<file path="src/rtl/qdiv_arb_pkg.sv">
// -----------------------------------------------------------------------------
// qdiv_arb_pkg
// Shared definitions for the Q16.16 divider-sharing arbiter: FSM state
// encoding, fixed-point constants, default requester count and watchdog width.
// No ports (package).
// -----------------------------------------------------------------------------
package qdiv_arb_pkg;

    typedef enum logic [1:0] {
        ST_IDLE      = 2'd0,
        ST_WAIT_LOW  = 2'd1,
        ST_WAIT_HIGH = 2'd2,
        ST_DONE      = 2'd3
    } arb_state_t;

    localparam logic [31:0] Q_ONE    = 32'h0001_0000;
    localparam logic [31:0] Q_SAT    = 32'hFFFF_FFFF;
    localparam int          NREQ_DEF = 4;

    // Wide enough for the largest supported TIMEOUT_CYC (65535).
    localparam int          WDOG_W   = 16;

endpackage

</file>
<file path="src/rtl/qdiv_share_arb_rr_pick.sv">
// -----------------------------------------------------------------------------
// rr_pick
// Combinational round-robin selector. The search starts at (last + 1) mod NREQ
// and wraps, so the previously served requester has the lowest priority.
//
// Ports:
//   req      in   NREQ  request vector
//   last     in   IW    index of the last granted requester
//   winner   out  IW    selected requester (don't-care when any_req = 0)
//   any_req  out  1     at least one request bit is set
// -----------------------------------------------------------------------------
module rr_pick #(
    parameter int NREQ = 4,
    parameter int IW   = $clog2(NREQ)
) (
    input  logic [NREQ-1:0] req,
    input  logic [IW-1:0]   last,
    output logic [IW-1:0]   winner,
    output logic            any_req
);

    always_comb begin
        winner  = '0;
        any_req = |req;
        // Pass 1: lowest set bit overall. This is the wrapped-around choice.
        for (int i = NREQ - 1; i >= 0; i--) begin
            if (req[i]) begin
                winner = IW'(i);
            end
        end
        // Pass 2: lowest set bit strictly above last. When one exists it
        // overrides the wrapped choice.
        for (int i = NREQ - 1; i >= 0; i--) begin
            if (req[i] && (i > int'(last))) begin
                winner = IW'(i);
            end
        end
    end

endmodule

</file>
<file path="src/rtl/qdiv_share_arb.sv">
// -----------------------------------------------------------------------------
// qdiv_share_arb
// Round-robin arbiter that shares one Q16.16 divider between NREQ requesters.
// It registers the winner's operands toward the divider. It then waits for the
// divider's valid to go low, and then for a fresh 0->1 edge, so a result left
// over from the previous operand set is never taken. The quotient is returned
// with a one-cycle ack.
//
// Optional feature: define QDIV_ARB_TIMEOUT_EN to enable a watchdog. After
// TIMEOUT_CYC clocks in the wait states, the operation completes with err = 1
// and result = Q_SAT.
//
// Ports:
//   clk          in   1        clock, rising edge
//   rst_n        in   1        asynchronous active-low reset
//   req          in   NREQ     request levels, held until ack
//   op_a, op_b   in   32*NREQ  packed Q16.16 dividends / divisors
//   ack          out  NREQ     one-cycle completion pulse (one-hot)
//   result       out  32       quotient, nonzero only in the ack cycle
//   err          out  1        timeout flag, only with ack
//   busy         out  1        FSM not in IDLE
//   grant_id     out  clog2    requester being served (holds in IDLE)
//   unit_a/b     out  32       registered operands to the shared divider
//   unit_valid   in   1        divider result valid level
//   unit_result  in   32       divider quotient
//
// state      | meaning
// -----------+--------------------------------------------------------------
// IDLE       | no operation; arbitrate among pending requests
// WAIT_LOW   | operands issued; wait for the divider's valid to drop
// WAIT_HIGH  | wait for a 0->1 edge of valid; capture the quotient
// DONE       | single ack cycle for the granted requester
// -----------------------------------------------------------------------------
module qdiv_share_arb
    import qdiv_arb_pkg::*;
#(
    parameter int NREQ        = NREQ_DEF,
    parameter int TIMEOUT_CYC = 255
) (
    input  logic                      clk,
    input  logic                      rst_n,
    input  logic [NREQ-1:0]           req,
    input  logic [32*NREQ-1:0]        op_a,
    input  logic [32*NREQ-1:0]        op_b,
    output logic [NREQ-1:0]           ack,
    output logic [31:0]               result,
    output logic                      err,
    output logic                      busy,
    output logic [$clog2(NREQ)-1:0]   grant_id,
    output logic [31:0]               unit_a,
    output logic [31:0]               unit_b,
    input  logic                      unit_valid,
    input  logic [31:0]               unit_result
);

    localparam int GW = $clog2(NREQ);

    if (NREQ < 2 || NREQ > 8) begin : g_bad_nreq
        $error("qdiv_share_arb: NREQ must be 2..8");
    end
    if (TIMEOUT_CYC < 1 || TIMEOUT_CYC > 65535) begin : g_bad_timeout
        $error("qdiv_share_arb: TIMEOUT_CYC must be 1..65535");
    end

    arb_state_t         r_state;
    arb_state_t         w_next;
    logic [GW-1:0]      r_last;
    logic [GW-1:0]      r_grant_id;
    logic               r_valid_q;
    logic [31:0]        r_unit_a;
    logic [31:0]        r_unit_b;
    logic [NREQ-1:0]    r_ack;
    logic [31:0]        r_result;

    logic [GW-1:0]      w_winner;
    logic               w_any_req;
    logic               w_grant;
    logic               w_done_ok;
    logic               w_done_to;
    logic               w_wdog_hit;
    logic [31:0]        w_sel_a;
    logic [31:0]        w_sel_b;
    logic [NREQ-1:0]    w_ack_onehot;

    rr_pick #(
        .NREQ (NREQ),
        .IW   (GW)
    ) u_rr_pick (
        .req     (req),
        .last    (r_last),
        .winner  (w_winner),
        .any_req (w_any_req)
    );

    always_comb begin
        w_sel_a = '0;
        w_sel_b = '0;
        for (int i = 0; i < NREQ; i++) begin
            if (w_winner == GW'(i)) begin
                w_sel_a = op_a[32*i +: 32];
                w_sel_b = op_b[32*i +: 32];
            end
        end
    end

    assign w_ack_onehot = NREQ'(1) << r_grant_id;

`ifdef QDIV_ARB_TIMEOUT_EN
    logic [WDOG_W-1:0] r_wdog;
    logic              r_err;

    // The counter reads k-1 in the k-th wait cycle after the grant. Hitting
    // TIMEOUT_CYC-1 therefore puts DONE exactly TIMEOUT_CYC edges after the
    // grant.
    assign w_wdog_hit = (r_wdog == WDOG_W'(TIMEOUT_CYC - 1));

    always_ff @(posedge clk or negedge rst_n) begin
        if (!rst_n) begin
            r_wdog <= '0;
            r_err  <= 1'b0;
        end else begin
            if (w_grant) begin
                r_wdog <= '0;
            end else if (r_state == ST_WAIT_LOW || r_state == ST_WAIT_HIGH) begin
                r_wdog <= r_wdog + 1'b1;
            end
            r_err <= w_done_to;
        end
    end

    assign err = r_err;
`else
    assign w_wdog_hit = 1'b0;
    assign err        = 1'b0;
`endif

    always_ff @(posedge clk or negedge rst_n) begin
        if (!rst_n) begin
            r_state <= ST_IDLE;
        end else begin
            r_state <= w_next;
        end
    end

    // A genuine valid edge takes priority over a watchdog hit in the same
    // cycle, so a real quotient is never discarded.
    always_comb begin
        w_next    = r_state;
        w_grant   = 1'b0;
        w_done_ok = 1'b0;
        w_done_to = 1'b0;
        unique case (r_state)
            ST_IDLE: begin
                if (w_any_req) begin
                    w_grant = 1'b1;
                    w_next  = ST_WAIT_LOW;
                end
            end
            ST_WAIT_LOW: begin
                if (w_wdog_hit) begin
                    w_done_to = 1'b1;
                    w_next    = ST_DONE;
                end else if (!unit_valid) begin
                    w_next = ST_WAIT_HIGH;
                end
            end
            ST_WAIT_HIGH: begin
                if (unit_valid && !r_valid_q) begin
                    w_done_ok = 1'b1;
                    w_next    = ST_DONE;
                end else if (w_wdog_hit) begin
                    w_done_to = 1'b1;
                    w_next    = ST_DONE;
                end
            end
            ST_DONE: begin
                w_next = ST_IDLE;
            end
            default: begin
                w_next = ST_IDLE;
            end
        endcase
    end

    // ack and result are registered on the transition into DONE and cleared
    // on every other edge, so both are zero outside the ack cycle.
    always_ff @(posedge clk or negedge rst_n) begin
        if (!rst_n) begin
            r_last     <= GW'(NREQ - 1);
            r_grant_id <= '0;
            r_valid_q  <= 1'b0;
            r_unit_a   <= '0;
            r_unit_b   <= '0;
            r_ack      <= '0;
            r_result   <= '0;
        end else begin
            r_valid_q <= unit_valid;
            r_ack     <= '0;
            r_result  <= '0;
            if (w_grant) begin
                r_unit_a   <= w_sel_a;
                r_unit_b   <= w_sel_b;
                r_grant_id <= w_winner;
                r_last     <= w_winner;
            end
            if (w_done_ok) begin
                r_ack    <= w_ack_onehot;
                r_result <= unit_result;
            end else if (w_done_to) begin
                r_ack    <= w_ack_onehot;
                r_result <= Q_SAT;
            end
        end
    end

    assign ack      = r_ack;
    assign result   = r_result;
    assign busy     = (r_state != ST_IDLE);
    assign grant_id = r_grant_id;
    assign unit_a   = r_unit_a;
    assign unit_b   = r_unit_b;

endmodule

</file>
<file path="config.mk">
export PLATFORM = asap7
export DESIGN_NAME = qdiv_share_arb
export DESIGN_NICKNAME = d
export VERILOG_FILES = /design/src/rtl/qdiv_arb_pkg.sv /design/src/rtl/qdiv_share_arb_rr_pick.sv /design/src/rtl/qdiv_share_arb.sv
export SDC_FILE = /design/constraint.sdc
export NUM_CORES = 1
export LEC_CHECK = 0
export BUFFER_PORTS_ARGS = -buffer_cell BUFx4_ASAP7_75t_R
export CORE_MARGIN = 1
export CORE_UTILIZATION = 46
export CORNER = BC
export DETAILED_ROUTE_END_ITERATION = 7
export PLACE_DENSITY = 0.87
export SLEW_MARGIN = 20
export SYNTH_ARGS = -nofsm -noshare
export SYNTH_HDL_FRONTEND = slang
export SYNTH_SLANG_ARGS = --single-unit
</file>
<file path="constraint.sdc">
# times in ps, capacitances in fF
create_clock -name clk -period 260 [get_ports clk]
set_clock_uncertainty 20 [all_clocks]
set_input_delay 0 -clock clk [delete_from_list [all_inputs] [get_ports clk]]
set_output_delay 0 -clock clk [all_outputs]
set_load 2 [all_outputs]
</file>
==> results.py, run 1 <==
metrics = {
    "placement": {
        "gp_congestion": 0.5903,
        "hpwl_mm": 2.233,
        "pre_cts_ws_ps": 23.53,
        "io_buffers": 397,
    },
    "global_route": {
        "gr-usage-all-layers_pct": 17.31,
        "grt_max_degree": 65,
        "grt_pass1_wl_mm": 5.172,
        "grt_pass1_vias": 9099,
        "use_m4_pct": 7.972,
        "m2_usage_pct": 34.27,
        "use_m3_pct": 33.81,
        "globalRoute.totalOverflow": 0,
        "grt_busiest_layer": "M2",
    },
    "hold_path": {
        "hold_end": "unit_a[0]",
        "hold_class": "in -> reg",
        "hp-start": "op_a[96]",
        "worstHoldPathCells": 3,
    },
    "synth": {
        "yosysMostFrequentCell": "INVx1",
        "syn-instance-count": 540,
        "synth_area_leaders": "DFFASRHQNx1 49%, AO221x1 11%, OA22x2 11%",
        "ys_seq_area_share_pct": 48.58,
        "yosys-top-cells-count": "110 x INVx1, 107 x DFFASRHQNx1, 66 x AO32x1",
        "netlist_area_um2": 83.50,
        "yosys.area_share.xor_xnor_pct": 0,
        "synth-compound-area-share_pct": 34.70,
        "synth_comb_area_leader": "compound AO/OA/AOI/OAI gates",
        "yosys.area_share.simple_pct": 5.064,
        "ys_ff_latch": 107,
        "synth-main-ff-cell": "DFFASRHQNx1",
        "avgSynthCellArea_um2": 0.1546,
        "synth_top_area_share_pct": 48.58,
        "ys_warn_count": 1,
        "synthAdderAreaFrac_pct": 0,
        "ys_types": 25,
        "yosys.area.top_type": "DFFASRHQNx1",
        "synth_async_sr_flop_share_pct": 100.0,
    },
    "timing": {
        "slew_headroom_pct": 34.38,
        "hold_ws_ps": -35.01,
        "fin_crit_sh_pct": 102.2,
        "setup_viol": 10,
        "fin_crit_ps": 265.7,
        "max_freq_ghz": 3.764,
        "hold_viol": 64,
        "worst_pin_slew_ps": 210.0,
        "finalWorstSetupSlack_ps": -5.681,
        "slew_violations": 0,
        "fin_tns_setup_ps": -22.07,
    },
    "clock_tree": {
        "cts_tree": "built",
        "numCtsBuffers": 9,
        "clk_transition_reported_paths_ps": 25,
        "clockBufferDepth": 2,
        "postCtsSetupBuffers": 0,
        "insertion_delay_ps": 50,
        "cts_sinks": 107,
        "cts-root-buf": "BUFx4",
        "htreeDepth": 3,
    },
    "pwr": {
        "sequentialPowerShare_pct": 27.3,
        "powerDensity_nw_per_um2": 22170,
        "switching_power_mw": 1.419,
        "leakage_nw": 87.01,
        "switching_share_pct": 38.50,
        "intPower_mw": 2.267,
        "peakVddDrop_uv": 10160,
        "clock_power_share_pct": 9.1,
        "pwr-share-comb_pct": 63.6,
    },
    "run_status": {
        "violations": "hold timing, setup timing",
        "status": "finished, violations left",
    },
    "floorplan": {
        "die_x_um": 15.47,
        "num_rows": 49,
        "die_height_um": 15.47,
        "initial_utilization_pct": 46.94,
        "io_pins": 399,
        "die_area_um2": 239.4,
        "coreArea_um2": 177.9,
    },
    "drt": {
        "viasPerCell": 7.565,
        "routedWlPerCell_um": 2.962,
        "dr.first_iter.drc_count": 458,
        "dr.pass1.iters": 7,
        "vias": 12232,
        "ant_nets": 0,
        "drt_wl_total_mm": 4.790,
        "remaining_drc_errors": 0,
    },
    "worst_setup_path": {
        "cpLargestDelayFamily": "compound AO/OA/AOI/OAI gates",
        "crit_path_max_fanout": 32,
        "ff2ff_path_depth": 8,
        "critPathRequiredTime_ps": 284,
        "startpoint_type": "flip-flop",
        "rrSetupSlack_ps": -6,
        "r2r-end": "unit_b[4]",
        "rr_startpoint": "r_last[1]",
        "critPathBufInv": 3,
        "crit_type": "reg -> reg",
        "slowest_stage": "DFFASRHQNx1",
        "cp.arrival_ps": 290,
        "crit_path_cell_trace": "BUFx3 > NOR2x1 > OR2x2 > AO32x1 > BUFx3 > AO32x1 > BUFx2 > OA22x2",
        "end_kind": "flip-flop",
        "critical-path-max-stage-delay_ps": 57,
    },
    "layout": {
        "fillers": 411,
        "drive_gt1_share_pct": 68.14,
        "layout.nets": 1811,
        "syn_to_final_growth_pct": 99.14,
        "n_antenna_cell": 0,
    },
    "run": {
        "maxCapViolCount": 0,
    },
}
[power by group through the flow]
stage	registers (mW)	clock network, mW	logic (mW)
6_report	1.00	0.336	2.35
3_5_place_dp	0.997	0	1.99
2_1_floorplan	0.980	0	1.37
3_3_place_gp	0.993	0	1.98
4_1_cts	0.979	0.327	2.07
5_1_grt	1.01	0.347	2.38
[kinds of logic (layout without fill, tap and decap cells)]
| kind of cell | after synthesis | in the layout |
|---|---|---|
| AOI/OAI and AO/OA | 218 | 218 |
| buffers and inverters | 165 | 1038 |
| DFF | 107 | 107 |
| other | 2 | 108 |
| and+or+nand+nor | 48 | 48 |
[area by class of cell]
cell class	instances	area (µm²)	area share, %
Sequential cell	107	40.56	24.39
Multi-Input combinational cell	266	33.20	19.96
Tie cell	108	4.724	2.841
Clock buffer	10	1.152	0.6927
Timing Repair Buffer	914	78.66	47.30
Clock inverter	4	0.3208	0.1929
Tap cell	98	2.858	1.719
Inverter	110	4.811	2.893
[sequential cells by signal (all words and copies together) (netlist names)]
name	count
unit_b	32
r_last	2
r_state	2
grant_id	2
ack	4
unit_a	32
result	32
r_valid_q	1
[what timing repair did]
item                                   4_1_cts  5_1_grt
hold buffers                               226      272
endpoints found under the hold margin      194      100
resized for setup                            0        0
[metal layers]
layer	up-vias	routed length [µm]	share of wire, %
M3	2010	2223	46
M7	-	1	0.021
M1	3855	-	-
M5	20	468	9.8
M2	5873	1105	23
M4	470	984	21
M6	4	6	0.13
[layout by cell type, fill, tap and decap left out]
cell         count
BUFx2          498
BUFx4          406
INVx1          110
DFFASRHQNx1    107
TIEHIx1        107
AO32x1          66
AO221x1         64
OA22x2          64
AND2x2          34
BUFx3           16
OA21x2           7
AO21x1           6
AND3x1           5
OAI21x1          4
NOR2x1           3
AOI21x1          3
BUFx6f           3
AO22x1           2
OR3x1            2
INVx3            2
INVx4            2
AND4x1           1
NAND2x1          1
OR2x2            1
OA211x2          1
OR4x1            1
AOI211x1         1
TIELOx1          1
BUFx12           1
[per-stage QoR]
step	cells	utilization, %	power (mW)	area (µm²)
2_1_floorplan	646	-	2.350	88.14
3_3_place_gp	1105	72.24	2.971	128.5
3_5_place_dp	1105	72.24	2.990	128.5
4_1_cts	1345	82.33	3.377	146.5
5_1_grt	1617	93.48	3.733	166.3
6_report	1617	93.48	3.687	166.3
[worst register-to-register path: stages (launching register included)]
cell	delay, ps
DFFASRHQNx1	57
BUFx3	21
NOR2x1	10
OR2x2	19
AO32x1	24
BUFx3	29
AO32x1	44
BUFx2	15
OA22x2	21
[how the worst max path moves through the flow]
stage	from	to	slack [ps]	depth (start not counted)
floorplan	r_state[1]	unit_b[28]	53	6
global placement	r_last[1]	unit_a[17]	24	7
detailed placement	r_last[1]	unit_a[24]	24	7
CTS	r_last[1]	unit_a[20]	21	7
global route	r_last[1]	unit_b[4]	-7	8
finish	r_last[1]	unit_b[4]	-6	8
Power figures use the tool's default switching activity.
==> inputs of run 2 (changes only) <==
--- a/config.mk
+++ b/config.mk
@@ -5,6 +5,7 @@
 export SDC_FILE = /design/constraint.sdc
 export NUM_CORES = 1
 export LEC_CHECK = 0
+export ABC_AREA = 0
 export BUFFER_PORTS_ARGS = -buffer_cell BUFx4_ASAP7_75t_R
 export CORE_MARGIN = 1
 export CORE_UTILIZATION = 46
==> constraint.sdc (replaced) <==
# times in ps, capacitances in fF
create_clock -name clk -period 260 [get_ports clk]
set_clock_uncertainty 20 [all_clocks]
set_input_delay 39 -clock clk [delete_from_list [all_inputs] [get_ports clk]]
set_output_delay 39 -clock clk [all_outputs]
set_load 2 [all_outputs]
==> results.py, run 2 (synthesis gave the netlist of run 1 again) <==
metrics = {
    "placement": {
        "gp_congestion": 0.6014,
        "hpwl_mm": 2.256,
        "pre_cts_ws_ps": 20.60,
        "io_buffers": 397,
        "dpl_cell_area_um2": 128.6,
    },
    "run_status": {
        "status": "completed",
    },
    "clock_tree": {
        "postCtsSetupBuffers": 0,
        "cts_tree": "built",
        "insertion_delay_ps": 51,
        "cts_sinks": 107,
        "numCtsBuffers": 9,
        "clk_transition_reported_paths_ps": 25,
        "cts-root-buf": "BUFx4",
        "clockBufferDepth": 2,
        "htreeDepth": 3,
    },
    "drt": {
        "dr.pass1.iters": 4,
        "wl_m3_mm": 1.408,
        "drt_wl_total_mm": 3.150,
        "wl_m4_um": 611,
        "wirelength_m2_um": 807,
        "vias": 9073,
        "dr.first_iter.drc_count": 223,
        "ant_nets": 0,
        "viasPerCell": 7.253,
        "remaining_drc_errors": 0,
        "routedWlPerCell_um": 2.518,
    },
    "pwr": {
        "powerDensity_nw_per_um2": 24280,
        "peakVddDrop_uv": 8300,
        "leakage_nw": 70.44,
    },
    "timing": {
        "hold_ws_ps": 2.448,
        "slew_violations": 0,
        "hold_viol": 0,
        "fin_crit_sh_pct": 98.85,
        "finalWorstSetupSlack_ps": 2.993,
        "slew_headroom_pct": 64.55,
        "worst_pin_slew_ps": 113.4,
        "rsz0062_at_grt": "no",
        "setup_viol": 0,
        "fin_tns_setup_ps": 0,
        "fin_crit_ps": 257.0,
        "max_freq_ghz": 3.891,
    },
    "layout": {
        "drive_gt1_share_pct": 58.02,
        "syn_to_final_growth_pct": 67.52,
        "final_cell_mix": "406 x BUFx4, 131 x BUFx2, 110 x INVx1, 107 x DFFASRHQNx1, 107 x TIEHIx1",
        "stdcell_area_um2": 139.9,
        "n_antenna_cell": 0,
        "layout.nets": 1443,
        "final_common_cell": "BUFx4",
    },
    "run": {
        "maxCapViolCount": 0,
    },
    "floorplan": {
        "num_rows": 49,
        "io_pins": 399,
        "die_x_um": 15.47,
        "coreArea_um2": 177.9,
        "initial_utilization_pct": 46.94,
        "die_height_um": 15.47,
        "die_area_um2": 239.4,
    },
    "worst_setup_path": {
        "end_kind": "flip-flop",
        "startpoint_type": "flip-flop",
        "crit_type": "reg -> reg",
        "cp.arrival_ps": 273,
        "crit_path_max_fanout": 45,
        "critPathRequiredTime_ps": 276,
    },
    "global_route": {
        "gr-usage-all-layers_pct": 15.19,
        "globalRoute.totalOverflow": 0,
        "grt_pass1_vias": 8374,
        "grt_pass1_wl_mm": 4.560,
        "grt_max_degree": 46,
    },
    "hold_path": {
        "hold_class": "in -> reg",
    },
}
[run 2: cell types whose count changed in the layout (fill, tap and decap cells not counted), sizes merged]
cell / change
BUF: -366
[run 2: where the power goes]
part           internal (mW)  switching (mW)
registers              0.891          0.0921
clock network          0.143           0.218
logic                   1.13           0.925
total                   2.16            1.23
[run 2: final timing paths]
check | cells past startpoint | start | slack [ps] | end
max | 6 | r_last[1] | 3 | unit_b[3]
min | 3 | op_b[116] | 2 | unit_b[20]
max reg2reg | 6 | r_last[1] | 3 | unit_b[3]
min reg2reg | 1 | r_state[1] | 25 | r_state[1]
max in group asynchronous | 5 | rst_n | 151 | unit_b[15]
min in group asynchronous | 5 | rst_n | 18 | r_last[1]
[run 2: metrics by stage]
step | std cells | power (mW) | util, %
2_1_floorplan | 646 | 2.350 | -
3_3_place_gp | 1105 | 2.964 | 72.31
3_5_place_dp | 1105 | 2.982 | 72.31
4_1_cts | 1229 | 3.364 | 77.73
5_1_grt | 1251 | 3.481 | 78.63
6_report | 1251 | 3.396 | 78.63
[run 2: final cells by class]
cell class                      count  area [µm²]
Clock buffer                       12       1.400
Clock inverter                      4      0.3791
Fill cell                         725       38.01
Inverter                          110       4.811
Multi-Input combinational cell    266       33.20
Sequential cell                   107       40.56
Tap cell                           98       2.858
Tie cell                          108       4.724
Timing Repair Buffer              546       51.95
[run 2: per-layer routing]
metal  track usage [%]  up-vias  share of wire [%]
M5               9.471        4                 10
M7                   0        -                  0
M2               30.26     4532                 26
M4               7.744      288                 19
M1                   -     3121                  -
M3               28.12     1126                 45
M6                   0        2                  0
[run 2: timing repair]
action                    CTS  global route
hold endpoints to repair  103            21
resized for setup           0             0
hold buffers              108            22
[run 2: worst max-delay path: stages (launching register included)]
cell	delay (ps)
DFFASRHQNx1	64
INVx1	25
AO22x1	20
AO32x1	23
BUFx6f	23
AO221x1	30
OA22x2	16
==> inputs of run 3 (changes only) <==
--- a/config.mk
+++ b/config.mk
@@ -7,12 +7,13 @@
 export LEC_CHECK = 0
 export ABC_AREA = 0
 export BUFFER_PORTS_ARGS = -buffer_cell BUFx4_ASAP7_75t_R
+export CELL_PAD_IN_SITES_DETAIL_PLACEMENT = 1
+export CELL_PAD_IN_SITES_GLOBAL_PLACEMENT = 2
 export CORE_MARGIN = 1
-export CORE_UTILIZATION = 46
+export CORE_UTILIZATION = 27
 export CORNER = BC
 export DETAILED_ROUTE_END_ITERATION = 7
-export PLACE_DENSITY = 0.87
-export SLEW_MARGIN = 20
+export PLACE_DENSITY = 0.86
 export SYNTH_ARGS = -nofsm -noshare
 export SYNTH_HDL_FRONTEND = slang
 export SYNTH_SLANG_ARGS = --single-unit
==> results.py, run 3 (synthesis gave the netlist of run 1 again) <==
metrics = {
    "drt": {
        "wirelength_m2_mm": 1.144,
        "dr.pass1.iters": 4,
        "wl_m3_mm": 1.552,
        "routedWlPerCell_um": 2.500,
        "dr.first_iter.drc_count": 229,
        "drt_wl_total_mm": 3.475,
        "vias": 9362,
        "top_layer_used": "M5",
        "remaining_drc_errors": 0,
        "viasPerCell": 6.735,
        "ant_nets": 0,
        "wl_m4_um": 480,
    },
    "clock_tree": {
        "insertion_delay_ps": 52,
        "htreeDepth": 3,
        "cts-root-buf": "BUFx4",
        "numCtsBuffers": 9,
        "clockBufferDepth": 2,
        "cts_tree": "built",
        "cts_sinks": 107,
        "postCtsSetupBuffers": 0,
        "clk_transition_reported_paths_ps": 25,
    },
    "timing": {
        "max_freq_ghz": 3.777,
        "hold_ws_ps": 1.978,
        "finalWorstSetupSlack_ps": -4.762,
        "fin_crit_sh_pct": 101.8,
        "setup_viol": 5,
        "hold_viol": 0,
        "fin_crit_ps": 264.8,
        "slew_headroom_pct": 57.55,
        "worst_pin_slew_ps": 135.8,
        "rsz0062_at_grt": "yes",
        "slew_violations": 0,
        "fin_tns_setup_ps": -12.46,
    },
    "floorplan": {
        "die_height_um": 19.59,
        "die_x_um": 19.59,
        "io_pins": 399,
        "coreArea_um2": 303.3,
        "initial_utilization_pct": 27.53,
        "num_rows": 64,
        "die_area_um2": 383.6,
    },
    "worst_setup_path": {
        "crit_path_max_fanout": 64,
        "cp.arrival_ps": 295,
        "startpoint_type": "flip-flop",
        "critPathRequiredTime_ps": 290,
        "rrSetupSlack_ps": -5,
        "crit_type": "reg -> reg",
        "end_kind": "flip-flop",
        "slowest_stage": "DFFASRHQNx1",
        "critical-path-max-stage-delay_ps": 61,
        "crit_path_cell_trace": "BUFx3 > AO21x1 > AO32x1 > BUFx6f > AO32x1 > BUFx2 > OA22x2 > BUFx2",
    },
    "layout": {
        "final_common_cell": "BUFx4",
        "fillers": 2099,
        "layout.nets": 1552,
        "syn_to_final_growth_pct": 78.78,
        "n_antenna_cell": 0,
        "post-route-util_pct": 49.23,
        "fin_cells": 1390,
        "drive_gt1_share_pct": 61.65,
        "final_cell_mix": "406 x BUFx4, 237 x BUFx2, 110 x INVx1, 107 x DFFASRHQNx1, 107 x TIEHIx1",
    },
    "global_route": {
        "globalRoute.totalOverflow": 0,
        "grt_pass1_wl_mm": 5.021,
        "gr-usage-all-layers_pct": 10.44,
        "grt_max_degree": 65,
        "grt_pass1_vias": 8970,
    },
    "placement": {
        "hpwl_mm": 2.371,
        "io_buffers": 397,
        "dp.cells": 1138,
        "gp_congestion": 0.5942,
    },
    "pwr": {
        "fin_total_pwr_mw": 3.618,
        "peakVddDrop_uv": 5069,
        "leakage_nw": 75.59,
        "powerDensity_nw_per_um2": 24240,
    },
    "run_status": {
        "violations": "setup timing",
        "status": "finished, violations left",
    },
    "run": {
        "maxCapViolCount": 0,
    },
    "hold_path": {
        "hold_class": "in -> async",
    },
}
run 3: critical path: cells and delay by family (launching register included):
kind,cells,cell delay [ps]
compound gates,4,93
buf+inv,4,76
flops,1,61
run 3: per-layer routing:
layer	global-route usage, %	up-vias
M1	-	3339
M2	21.17	4962
M3	19.45	818
M4	5.487	243
M5	5.591	0
M6	0	0
M7	0	-
run 3: worst paths after layout:
kind	startpoint	endpoint	cells past startpoint
max	r_last[1]	unit_b[21]	8
min	rst_n	unit_b[27]	3
max reg2reg	r_last[1]	unit_b[21]	8
min reg2reg	grant_id[0]	grant_id[0]	1
max in group asynchronous	rst_n	unit_a[22]	4
min in group clk	op_a[2]	unit_a[2]	3
run 3: power breakdown:
group | switching [mW] | leakage (nW) | total, mW | internal (mW)
clock network | 0.242 | 1.27 | 0.353 | 0.111
registers | 0.0879 | 12.2 | 0.979 | 0.891
logic | 0.987 | 62.1 | 2.29 | 1.30
run 3: timing repair:
| item | 4_1_cts | 5_1_grt |
|---|---|---|
| hold buffers | 193 | 43 |
| endpoints found under the hold margin | 144 | 34 |
| endpoints found under the setup margin | 0 | 8 |
| resized for setup | 0 | 0 |
run 3: metrics by stage:
step                      cell area, µm²  worst slack (ps)
after detailed placement           130.0             21.68
final                              149.3            -4.762
after global placement             130.0             23.29
after CTS                          146.2             3.416
after global routing               149.3            -7.176
after floorplan                    88.14             52.50
run 3: cell type report:
type                       instances  area (µm²)  share of cell area (%)
clock buffer                      10      0.9914                  0.6641
clock inverter                     6       1.094                  0.7325
inverter                         110       4.811                   3.223
multi-input combinational        266       33.20                   22.24
sequential                       107       40.56                   27.17
tap                              128       3.732                   2.500
tie                              108       4.724                   3.164
timing repair buffer             655       60.17                   40.31
